==> src/rtl/serial_add_ctrl.sv <==
// Bit-serial adder controller: one full_gate cell walks two WIDTH-bit operands
// LSB first, holding the carry in a flop, behind a start/busy/done handshake.

module full_gate (
  input  logic inA,
  input  logic inB,
  input  logic Cin,
  output logic outS2,
  output logic Cout0
);
  assign outS2 = inA ^ inB ^ Cin;
  assign Cout0 = (inA & inB) | (Cin & (inA ^ inB));
endmodule

module serial_add_ctrl #(
  parameter int WIDTH = 8
) (
  input  logic             clk,
  input  logic             rst_n,
  input  logic             start,
  input  logic [WIDTH-1:0] opA,
  input  logic [WIDTH-1:0] opB,
  input  logic             cin,
  output logic             busy,
  output logic             done,
  output logic [WIDTH-1:0] sum,
  output logic             cout
);
  localparam int CW = $clog2(WIDTH + 1);
  localparam logic [CW-1:0] LAST = CW'(WIDTH - 1);

  typedef enum logic [1:0] {S_IDLE, S_RUN, S_DONE} state_t;

  state_t           state_q, state_d;
  logic [WIDTH-1:0] a_sr_q, a_sr_d;
  logic [WIDTH-1:0] b_sr_q, b_sr_d;
  logic [WIDTH-1:0] s_sr_q, s_sr_d;
  logic             c_q, c_d;
  logic [CW-1:0]    cnt_q, cnt_d;
  logic [WIDTH-1:0] sum_q, sum_d;
  logic             cout_q, cout_d;
  logic             busy_q, busy_d;
  logic             done_q, done_d;
  logic             fa_s, fa_c;

  full_gate u_fa (
    .inA   (a_sr_q[0]),
    .inB   (b_sr_q[0]),
    .Cin   (c_q),
    .outS2 (fa_s),
    .Cout0 (fa_c)
  );

  always_comb begin
    state_d = state_q;
    a_sr_d  = a_sr_q;
    b_sr_d  = b_sr_q;
    s_sr_d  = s_sr_q;
    c_d     = c_q;
    cnt_d   = cnt_q;
    sum_d   = sum_q;
    cout_d  = cout_q;
    case (state_q)
      S_IDLE, S_DONE: begin
        // DONE accepts start exactly like IDLE so additions can run back to back
        if (start) begin
          a_sr_d  = opA;
          b_sr_d  = opB;
          c_d     = cin;
          cnt_d   = '0;
          state_d = S_RUN;
        end else begin
          state_d = S_IDLE;
        end
      end
      S_RUN: begin
        a_sr_d = {1'b0, a_sr_q[WIDTH-1:1]};
        b_sr_d = {1'b0, b_sr_q[WIDTH-1:1]};
        s_sr_d = {fa_s, s_sr_q[WIDTH-1:1]};
        c_d    = fa_c;
        cnt_d  = cnt_q + CW'(1);
        if (cnt_q == LAST) begin
          sum_d   = {fa_s, s_sr_q[WIDTH-1:1]};
          cout_d  = fa_c;
          state_d = S_DONE;
        end
      end
      default: state_d = S_IDLE;
    endcase
    busy_d = (state_d == S_RUN);
    done_d = (state_d == S_DONE);
  end

  always_ff @(posedge clk or negedge rst_n) begin
    if (!rst_n) begin
      state_q <= S_IDLE;
      a_sr_q  <= '0;
      b_sr_q  <= '0;
      s_sr_q  <= '0;
      c_q     <= 1'b0;
      cnt_q   <= '0;
      sum_q   <= '0;
      cout_q  <= 1'b0;
      busy_q  <= 1'b0;
      done_q  <= 1'b0;
    end else begin
      state_q <= state_d;
      a_sr_q  <= a_sr_d;
      b_sr_q  <= b_sr_d;
      s_sr_q  <= s_sr_d;
      c_q     <= c_d;
      cnt_q   <= cnt_d;
      sum_q   <= sum_d;
      cout_q  <= cout_d;
      busy_q  <= busy_d;
      done_q  <= done_d;
    end
  end

  assign busy = busy_q;
  assign done = done_q;
  assign sum  = sum_q;
  assign cout = cout_q;
endmodule

==> config.mk <==
export PLATFORM = asap7
export DESIGN_NAME = serial_add_ctrl
export DESIGN_NICKNAME = d
export VERILOG_FILES = /design/src/rtl/serial_add_ctrl.sv
export SDC_FILE = /design/constraint.sdc
export NUM_CORES = 1
export LEC_CHECK = 0
export BUFFER_PORTS_ARGS = -buffer_cell BUFx2_ASAP7_75t_R
export CORE_ASPECT_RATIO = 0.8
export CORE_UTILIZATION = 50
export CORNER = BC
export DETAILED_ROUTE_END_ITERATION = 10
export PLACE_DENSITY = 0.74
export SLEW_MARGIN = 20
export SYNTH_ARGS = -nofsm -noshare
export SYNTH_HDL_FRONTEND = slang
export SYNTH_SLANG_ARGS = --single-unit
==> constraint.sdc <==
# times in ps, capacitances in fF
create_clock -name clk -period 330 [get_ports clk]
set_input_delay 49.5 -clock clk [delete_from_list [all_inputs] [get_ports clk]]
set_output_delay 49.5 -clock clk [all_outputs]
set_load 5 [all_outputs]
==> results of run 1 <==
cells in the mapped netlist (all sizes together):
library cell	number	area (µm²)
AND2	4	0.408
AND3	9	0.787
AND5	1	0.292
AO21	18	1.72
AO221	1	0.146
AO32	16	1.87
AOI21	7	0.816
BUF	10	1.09
DFFASRHQN	39	14.8
FA	1	0.204
INV	31	1.43
NAND2	11	1.02
NOR2	2	0.175
OA21	10	1.02
OAI21	1	0.117
OR3	1	0.0875
OR4	2	0.204
TIEHI	1	0.0437
placed cells by master, fill, tap and decap left out, types with 2 or more instances in the layout:
| cell | n |
|---|---|
| NAND2x1 | 10 |
| OR4x1 | 2 |
| AO21x1 | 8 |
| AND2x2 | 3 |
| AO21x2 | 10 |
| INVx1 | 29 |
| OA21x2 | 10 |
| BUFx2 | 36 |
| AND3x1 | 9 |
| DFFASRHQNx1 | 39 |
| NOR2x1 | 2 |
| AOI21x1 | 7 |
| TIEHIx1 | 39 |
| INVx4 | 2 |
| AO32x1 | 16 |
logic make-up (layout without fill, tap and decap cells):
kind of cell,Yosys count,after routing,synth area share
other cells,1,39,0.00167
buf+inv,41,70,0.0962
compound gates,53,53,0.217
fa+ha+maj,1,1,0.00779
flops,39,39,0.564
simple gates,30,30,0.113
worst min path at each step:
stage	to	slack (ps)
after global placement	s_sr_q[1]	41
final	c_q	23
after floorplan	a_sr_q[0]	33
after global routing	c_q	21
after detailed placement	s_sr_q[1]	41
after CTS	c_q	23
critical path: cells and delay by family, from the launching register on:
family	cells	cell delay, ps
flip-flops	1	62
buffers and inverters	2	60
power groups by stage:
stage | combinational [mW] | sequential, mW | clock [mW]
after global placement | 0.409 | 0.358 | 0
after global routing | 0.432 | 0.358 | 0.112
final | 0.411 | 0.353 | 0.107
after detailed placement | 0.412 | 0.359 | 0
after floorplan | 0.382 | 0.351 | 0
after CTS | 0.413 | 0.353 | 0.108
sequential cells by signal, indices dropped and copies added (netlist names):
name / flops
done: 1
c_q: 1
s_sr_q: 7
busy: 1
cout: 1
cnt_q: 4
a_sr_q: 8
sum: 8
b_sr_q: 8
stage by stage:
stage,cells,cell area [µm²],worst slack (ps)
finish,278,31.2,114
global route,278,31.2,110
CTS,278,31.2,117
detailed placement,270,30.4,142
global placement,270,30.4,143
floorplan,203,27.9,177
final cells by class:
type | instances | area, µm²
Fill cell | 287 | 18.8
Multi-Input combinational cell | 84 | 8.86
Inverter | 31 | 1.43
Tie cell | 39 | 1.71
Sequential cell | 39 | 14.8
Tap cell | 46 | 1.34
Timing Repair Buffer | 31 | 2.27
Clock inverter | 1 | 0.0875
Clock buffer | 7 | 0.671
routing by layer:
layer  vias to the layer above  global-route usage
M1                         647                   -
M2                         945               0.156
M3                          97               0.110
M4                          27              0.0241
M5                           0              0.0286
M6                           0                   0
M7                           -                   0
==> summary.md, run 1 <==
| Metric | Value |
|---|---|
| Status | `complete, no violations` |
| Leakage | `~13 nW` |
| PortBufs | `30` |
| Power share of the clock group | `0.123` |
| Path depth of the worst reg2reg path | `3` |
| First-iteration detailed-routing DRC count | `60` |
| Routed wl M3 | `191 µm` |
| I/O Pins | `31` |
| TritonRoute pass-1 iters | `4` |
| Power Dens Cells | `28000 mW/mm²` |
| CTS buffer count | `5` |
| Worst setup endpoint | `busy` |
| Cell Area, Synth | `26.2 µm²` |
| RSZ-0062 raised after global routing | `false` |
| Clock Path Buffers | `2` |
| RR Startpoint | `busy` |
| Row Count | `23` |
| Sw Share | `0.384` |
| R2R setup slack | `134 ps` |
| Die Ht | `8.48 µm` |
| Drt drc | `0` |
| Critical path origin | `busy` |
| Antenna viol nets, final | `0` |
| Die area | `85.6 µm²` |
| Sequential area share after synthesis | `0.564` |
| Finish-stage setup viols | `0` |
| Syn Inst Count | `165` |
| Wire per inst | `1.50 µm` |
| Max-slew violations | `0` |
| CP Launch Type | `flop` |
| Pwr Total | `0.871 mW` |
| CP max FO | `26` |
| Crit Path Class | `reg -> out` |
| Diodes inserted | `0` |
| Internal | `between 0.5 and 0.6 mW` |
| DR vias | `1716` |
| Die Wd | `about 10 µm` |
| Min Hold Slack | `about 23 ps` |
| Fin crit period | `216 ps` |
| Hold path cells | `2` |
| Fraction of layout cells with a size suffix above 1 | `0.289` |
| Final wirelength | `416 µm` |
| CP max stage delay | `just over 60 ps` |
| Sum of negative setup slack | `0 ps` |
| Fmax achieved | `4630 MHz` |
| Hold path start | `cin` |
| Slew HR | `0.611` |
| Ys Warns | `1` |
| CTS Hold Buffers Added | `0` |
| Final Hold Viols | `0` |
| Total gr overflow | `0` |
| Reg2reg end | `cout` |
| Clock Latency Late Sink | `40 ps` |
| Clock sinks | `39` |
| Tcrit/Tclk final | `0.654` |
| DR top layer | `M5` |
| Placer Congestion | `0.508` |
| Vias/cell | `6.17` |
| Cells along the critical path | `INVx3, BUFx2` |
| Part of the power in registers | `0.405` |
| Crit path arrival time | `166 ps` |
| DP HPWL | `293 µm` |
| Core Util, Final | `0.624` |
| CP endpoint kind | `output port` |
| Vias in the first global route | `1600` |
| H-Tree Depth | `2` |
| M4 routed WL | `approximately 39 µm` |
| Psw | `0.334 mW` |
| Post-CTS Setup Bufs | `0` |
| Maximum VDD drop | `approximately 9.8 mV` |
| MaxCap Viol Count | `0` |
| Worst Hold Class | `in -> reg` |
| First-pass GRT wire length | `690 µm` |
| Max stage delay cell, worst path | `DFFASRHQNx1` |
| Clock transition at path regs | `27 ps` |
| Fin nets | `252` |
| Syn_area_per_cell | `0.159 µm²` |
| Comb power frac | `0.472` |
| Pin count of the biggest net entering global routing | `40` |
| Area of the core | `50.0 µm²` |
| M2 WL | `164 µm` |
| CTS tree | `built` |
| Area Overhead vs Synth | `18.9%` |
| GR Util All Layers | `0.0642` |
| Root Buffer | `BUFx2` |
| Starting Density | `0.525` |
| Distinct cells, synth | `26` |
| Post-cts resize count | `0` |
| Clock Skew | `4.48 ps` |
| FF+latch count, synth | `39` |
| Worst-Margin Slew | `between 100 and 150 ps` |
| Req. time, crit path | `approximately 280 ps` |
Power figures use the tool's default switching activity.
==> run 2, diff against run 1 <==
PLACE_DENSITY = 0.77   (was 0.74)
clock period = 190 ps   (was 330 ps; I/O delays follow)
==> summary.md, run 2 (same netlist as run 1, synthesis figures left out) <==
| Metric | Value |
|---|---|
| Antenna viol nets, final | `0 (unchanged)` |
| Commonest cells after routing, fill and taps aside | `DFFASRHQNx1 (39), TIEHIx1 (39), BUFx2 (37) (was DFFASRHQNx1 (39), TIEHIx1 (39), BUFx2 (36))` |
| Power Dens Cells | `48800 mW/mm² (was 28000 mW/mm²)` |
| Finish-stage setup viols | `0 (unchanged)` |
| Total gr overflow | `0 (unchanged)` |
| Status | `complete, no violations (unchanged)` |
| Worst-Margin Slew | `126 ps (was 124 ps)` |
| Area of the core | `50.0 µm² (unchanged)` |
| CP max FO | `20 (was 26)` |
| Clock transition at path regs | `26 ps (was 27 ps)` |
| I/O Pins | `31 (unchanged)` |
| RSZ-0062 raised after global routing | `false (unchanged)` |
| MaxCap Viol Count | `0 (unchanged)` |
| M2 WL | `176 µm (was 164 µm)` |
| Die Ht | `8.48 µm (unchanged)` |
| Routed wl M3 | `185 µm (was 191 µm)` |
| Placer Congestion | `0.525 (was 0.508)` |
| Finished Layout Cells | `282 (was 278)` |
| Diodes inserted | `0 (unchanged)` |
| Crit Path Class | `reg -> reg (was reg -> out)` |
| Req. time, crit path | `217 ps (was 281 ps)` |
| # placed instances | `273 (was 270)` |
| Drt drc | `0 (unchanged)` |
| Fin crit period | `between 150 and 200 ps` |
| Area Overhead vs Synth | `20.4% (was 18.9%)` |
| CP max stage delay | `61 ps (was 62 ps)` |
| CP Launch Type | `flop (unchanged)` |
| H-Tree Depth | `2 (unchanged)` |
| Clock Skew | `4.02 ps (was 4.48 ps)` |
| Die Wd | `10.1 µm (unchanged)` |
| DP HPWL | `306 µm (was 293 µm)` |
| GR Util All Layers | `0.0666 (was 0.0642)` |
| First-pass GRT wire length | `699 µm (was 690 µm)` |
| Starting Density | `0.525 (unchanged)` |
| Leakage | `13.6 nW (was 13.2 nW)` |
| DR vias | `1708 (was 1716)` |
| Clock Latency Late Sink | `40 ps (about the same)` |
| Row Count | `23 (unchanged)` |
| Post-CTS Setup Bufs | `0 (unchanged)` |
| Storage element area | `14.8 µm² (unchanged)` |
| CTS tree | `built (unchanged)` |
| Cells along the critical path | `INVx3, AND5x2, OA21x2 (was INVx3, BUFx2)` |
| Layout filler cell count | `301 (was 287)` |
| Clock Path Buffers | `2 (unchanged)` |
| Slew HR | `0.607 (was 0.611)` |
| Worst Path Buf+Inv | `1 (was 2)` |
| M4 routed WL | `36 µm (was 39 µm)` |
| Fmax achieved | `5510 MHz` |
| Wire per inst | `1.51 µm (was 1.50 µm)` |
| Maximum VDD drop | `14.2 mV (was 9.76 mV)` |
| Worst Hold Class | `in -> reg (unchanged)` |
| Final wirelength | `426 µm (was 416 µm)` |
| Tcrit/Tclk final | `0.955` |
| Crit path arrival time | `208 ps (was 166 ps)` |
| Area of the multi-input gates | `8.86 µm² (unchanged)` |
| First-iteration detailed-routing DRC count | `50 (was 60)` |
| Max-slew violations | `0 (unchanged)` |
| Vias/cell | `6.06 (was 6.17)` |
| Die area | `85.6 µm² (unchanged)` |
| CP top delay family | `flip-flops (unchanged)` |
| Fraction of layout cells with a size suffix above 1 | `0.301 (was 0.289)` |
| Max stage delay cell, worst path | `DFFASRHQNx1 (unchanged)` |
| Vias in the first global route | `1579 (was 1600)` |
| PortBufs | `30 (unchanged)` |
| Fin nets | `256 (was 252)` |
| TritonRoute pass-1 iters | `2 (was 4)` |
| CP endpoint kind | `flop (was output port)` |
| Root Buffer | `BUFx2 (unchanged)` |
| Final Hold Viols | `0 (unchanged)` |
| Sum of negative setup slack | `0 ps (unchanged)` |
| CTS buffer count | `5 (unchanged)` |
| Pin count of the biggest net entering global routing | `40 (unchanged)` |
| Clock sinks | `39 (unchanged)` |
[run 2: cell types whose count changed in the layout (fill, tap and decap cells not counted), sizes merged]
| cell | delta |
|---|---|
| BUF | +4 |
[run 2: final timing paths]
check	start	slack, ps	cells past startpoint	end
max	busy	9	3	cout
min	opA[7]	3	2	a_sr_q[7]
max reg2reg	busy	9	3	cout
min reg2reg	s_sr_q[1]	41	1	s_sr_q[1]
max in group asynchronous	rst_n	156	1	a_sr_q[1]
min in group asynchronous	rst_n	8	1	cnt_q[0]
[run 2: report_power, final]
group	leakage, nW	switching (mW)	internal [mW]
registers	4.56	0.0844	0.520
logic	8.45	0.402	0.349
clock network	0.554	0.103	0.0812
total	13.6	0.589	0.950
[run 2: through the flow]
stage	hold WS (ps)	setup WS, ps	power [mW]	utilization	instance area (µm²)
6_report	3.32	8.55	1.54	0.631	31.6
3_5_place_dp	41.2	14.5	1.37	0.615	30.7
4_1_cts	1.89	9.72	1.54	0.630	31.5
5_1_grt	0.673	2.95	1.60	0.631	31.6
2_1_floorplan	11.6	37.2	1.27	-	27.9
3_3_place_gp	41.1	16.6	1.36	0.615	30.7
[run 2: area by class of cell]
type	instances	area share
inverter	31	0.0453
multi-input combinational	84	0.281
tie	39	0.0541
sequential	39	0.469
clock buffer	7	0.0213
clock inverter	1	0.00277
tap	46	0.0425
timing repair buffer	35	0.0846
[run 2: layer usage]
| layer | global-route usage | up-vias | part of all wire |
|---|---|---|---|
| M7 | 0 | - | 0 |
| M6 | 0 | 0 | 0 |
| M5 | 0.0358 | 0 | 0.066 |
| M4 | 0.0246 | 29 | 0.085 |
| M3 | 0.112 | 96 | 0.43 |
| M2 | 0.159 | 928 | 0.41 |
| M1 | - | 655 | - |
[run 2: timing repair]
item	in CTS	in global routing
setup endpoints to repair	0	0
hold endpoints to repair	0	1
gates resized for setup	0	0
hold buffers	0	1
==> run 3, diff against run 2 <==
ABC_AREA = 1   (was default)
BUFFER_PORTS_ARGS = default   (was -buffer_cell BUFx2_ASAP7_75t_R)
DONT_BUFFER_PORTS = 1   (was default)
PLACE_DENSITY = 0.71   (was 0.77)
==> summary.md, run 3 <==
| Metric | Value |
|---|---|
| Pwr Total | `1.62 mW (was 1.54 mW)` |
| CTS tree | `built (unchanged)` |
| Clock sinks | `39 (unchanged)` |
| Layout filler cell count | `307 (was 301)` |
| Fmax achieved | `5710 MHz (was 5510 MHz)` |
| Clock Skew | `3.17 ps (was 4.02 ps)` |
| RSZ-0062 raised after global routing | `false (unchanged)` |
| CP max stage delay | `56 ps (was 61 ps)` |
| Cell Area, Synth | `29.0 µm² (was 26.2 µm²)` |
| Setup ws final | `14.8 ps (was 8.55 ps)` |
| Syn_area_per_cell | `0.154 µm² (was 0.159 µm²)` |
| Sum of negative setup slack | `0 ps (unchanged)` |
| Root Buffer | `BUFx2 (unchanged)` |
| CP endpoint kind | `flop (unchanged)` |
| Sequential area share after synthesis | `0.510 (was 0.564)` |
| Finish-stage setup viols | `0 (unchanged)` |
| Tcrit/Tclk final | `0.922 (was 0.955)` |
| Final wirelength | `475 µm (was 426 µm)` |
| Drt drc | `0 (unchanged)` |
| Post-CTS Setup Bufs | `0 (unchanged)` |
| Adder-cell share of the synthesized area | `0.00704 (was 0.00779)` |
| Cells along the critical path | `INVx3, NOR2x2, BUFx3, AOI22x1, BUFx2, OAI21x1 (was INVx3, AND5x2, OA21x2)` |
| Vias in the first global route | `1794 (was 1579)` |
| Die area | `92.6 µm² (was 85.6 µm²)` |
| Min Hold Slack | `8.17 ps (was 3.32 ps)` |
| Worst Hold Class | `in -> async (was in -> reg)` |
| Crit Path Class | `reg -> reg (unchanged)` |
| Worst-Margin Slew | `127 ps (was 126 ps)` |
| Pin count of the biggest net entering global routing | `40 (unchanged)` |
| Placed standard-cell area | `31.9 µm² (was 30.7 µm²)` |
| Syn Inst Count | `188 (was 165)` |
| Yosys top cell area share | `0.510 (was 0.564)` |
| CP top delay family | `buffers and inverters (was flip-flops)` |
| Distinct cells, synth | `23 (was 26)` |
| CP max FO | `17 (was 20)` |
| Maximum VDD drop | `10.5 mV (was 14.2 mV)` |
| CP Launch Type | `flop (unchanged)` |
| CTS buffer count | `5 (unchanged)` |
| I/O Pins | `31 (unchanged)` |
| Antenna viol nets, final | `0 (unchanged)` |
| DR vias | `1852 (was 1708)` |
| DP HPWL | `323 µm (was 306 µm)` |
| Xor/xnor cell area share of the yosys netlist | `0.00553 (was 0)` |
| PortBufs | `0 (was 30)` |
| Pre-CTS setup slack | `31.5 ps (was 14.5 ps)` |
| Leakage | `15.2 nW (was 13.6 nW)` |
| Finished Layout Cells | `315 (was 282)` |
| Max-slew violations | `0 (unchanged)` |
| Fraction of layout cells with a size suffix above 1 | `0.213 (was 0.301)` |
| Diodes inserted | `0 (unchanged)` |
| MaxCap Viol Count | `0 (unchanged)` |
| Slew HR | `0.602 (was 0.607)` |
| Clock transition at path regs | `26 ps (about the same)` |
| Area Overhead vs Synth | `21.5% (was 20.4%)` |
| Combinational family with the most area after synthesis | `compound AO/OA/AOI/OAI gates (unchanged)` |
| Placer Congestion | `0.506 (was 0.525)` |
| Reg2reg end | `b_sr_q[1] (was cout)` |
| Wire per inst | `1.51 µm (about the same)` |
| Path depth of the worst reg2reg path | `6 (was 3)` |
| Compound-gate portion of the synthesized area | `0.229 (was 0.217)` |
| # placed instances | `273 (unchanged)` |
| Area of the multi-input gates | `11.5 µm² (was 8.86 µm²)` |
| Fin area | `35.2 µm² (was 31.6 µm²)` |
| Total gr overflow | `0 (unchanged)` |
| Fin nets | `287 (was 256)` |
| Asr flop ratio synth | `1.00 (unchanged)` |
| R2R setup slack | `15 ps (was 9 ps)` |
| Fin crit period | `175 ps (was 181 ps)` |
| Crit path arrival time | `210 ps (was 208 ps)` |
| Ys Warns | `1 (unchanged)` |
| Core Util, Final | `0.641 (was 0.631)` |
| RR Startpoint | `done (was busy)` |
| Main flop type after synthesis | `DFFASRHQNx1 (unchanged)` |
| First-pass GRT wire length | `811 µm (was 699 µm)` |
| Clock Path Buffers | `2 (unchanged)` |
| Row Count | `24 (was 23)` |
| Max stage delay cell, worst path | `DFFASRHQNx1 (unchanged)` |
| Starting Density | `0.528 (was 0.525)` |
| FF+latch count, synth | `39 (unchanged)` |
| Biggest area consumer among synthesized cells | `DFFASRHQNx1 (unchanged)` |
| Post-synthesis simple-gate area fraction | `0.154 (was 0.113)` |
| Die Wd | `10.5 µm (was 10.1 µm)` |
| Final Hold Viols | `0 (unchanged)` |
| Vias/cell | `5.88 (was 6.06)` |
| Storage element area | `14.8 µm² (unchanged)` |
| TritonRoute pass-1 iters | `3 (was 2)` |
| First-iteration detailed-routing DRC count | `18 (was 50)` |
| Power Dens Cells | `45900 mW/mm² (was 48800 mW/mm²)` |
| Die Ht | `8.81 µm (was 8.48 µm)` |
| GR Util All Layers | `0.0691 (was 0.0666)` |
| Clock Latency Late Sink | `39 ps (was 40 ps)` |
| Status | `complete, no violations (unchanged)` |
| H-Tree Depth | `2 (unchanged)` |
| Synth area leaders | `DFFASRHQNx1 (51%), OAI21x1 (10%), AOI22x1 (7.5%) (was DFFASRHQNx1 (56%), AO32x1 (7.1%), INVx1 (4.8%))` |
| Area of the core | `54.9 µm² (was 50.0 µm²)` |
| Commonest cells after routing, fill and taps aside | `INVx1 (39), DFFASRHQNx1 (39), TIEHIx1 (39), BUFx2 (39), OAI21x1 (25) (was DFFASRHQNx1 (39), TIEHIx1 (39), BUFx2 (37))` |
| Worst Path Buf+Inv | `3 (was 1)` |
| Synth top cells by count | `DFFASRHQNx1 (39), INVx1 (39), OAI21x1 (25), AOI22x1 (15), NAND2x1 (14) (was DFFASRHQNx1 (39), INVx1 (29), AO32x1 (16))` |
| Req. time, crit path | `225 ps (was 217 ps)` |
## run 3: cell types whose count changed after synthesis, moves of 4 or more
cell,previous run,this run
OAI21x1,1,25
AO32x1,16,0
AOI22x1,0,15
AO21x2,10,0
INVx1,29,39
OA21x2,10,0
NAND3x1,0,9
NOR2x1,2,11
AND3x1,9,2
AO21x1,8,12
AOI21x1,7,3
BUFx6f,4,0
NAND2x1,10,14
## run 3: final cells by class
cell class / instances / share of cell area
Multi-Input combinational cell: 99 / 0.326
Clock buffer: 7 / 0.0219
Inverter: 42 / 0.0547
Tap cell: 48 / 0.0398
Clock inverter: 1 / 0.00207
Sequential cell: 39 / 0.420
Timing Repair Buffer: 40 / 0.0870
Tie cell: 39 / 0.0484
## run 3: where the power goes
group / internal (mW) / leakage, nW / switching (mW) / total, mW
sequential: 0.475 / 4.33 / 0.0976 / 0.573
combinational: 0.304 / 10.2 / 0.538 / 0.842
clock: 0.0978 / 0.647 / 0.104 / 0.202
total: 0.877 / 15.2 / 0.740 / 1.62
## run 3: how the worst max path moves through the flow
stage / startpoint / endpoint / cells past startpoint
2_1_floorplan: done / a_sr_q[0] / 6
3_3_place_gp: done / cnt_q[3] / 5
3_5_place_dp: b_sr_q[0] / sum[7] / 5
4_1_cts: done / a_sr_q[6] / 6
5_1_grt: done / b_sr_q[1] / 6
6_report: done / b_sr_q[1] / 6
## run 3: logic make-up after synthesis
group	count (synthesis)
flip-flops	39
other	1
adder cells (fa/ha/maj)	1
XOR/XNOR	1
AND/OR/NAND/NOR	41
buffers and inverters	49
AO/OA/AOI/OAI	56
## run 3: what timing repair did
action / 4_1_cts / 5_1_grt
hold buffers: 34 / 0
hold endpoints to repair: 56 / 0
resized for setup: 0 / 0
## run 3: metal layers
metal	track usage	up-vias	wire, µm
M3	0.127	89	218
M4	0.0253	21	45
M5	0.0269	0	19
M6	0	0	0
M1	-	711	-
M2	0.162	1031	191
M7	0	-	0
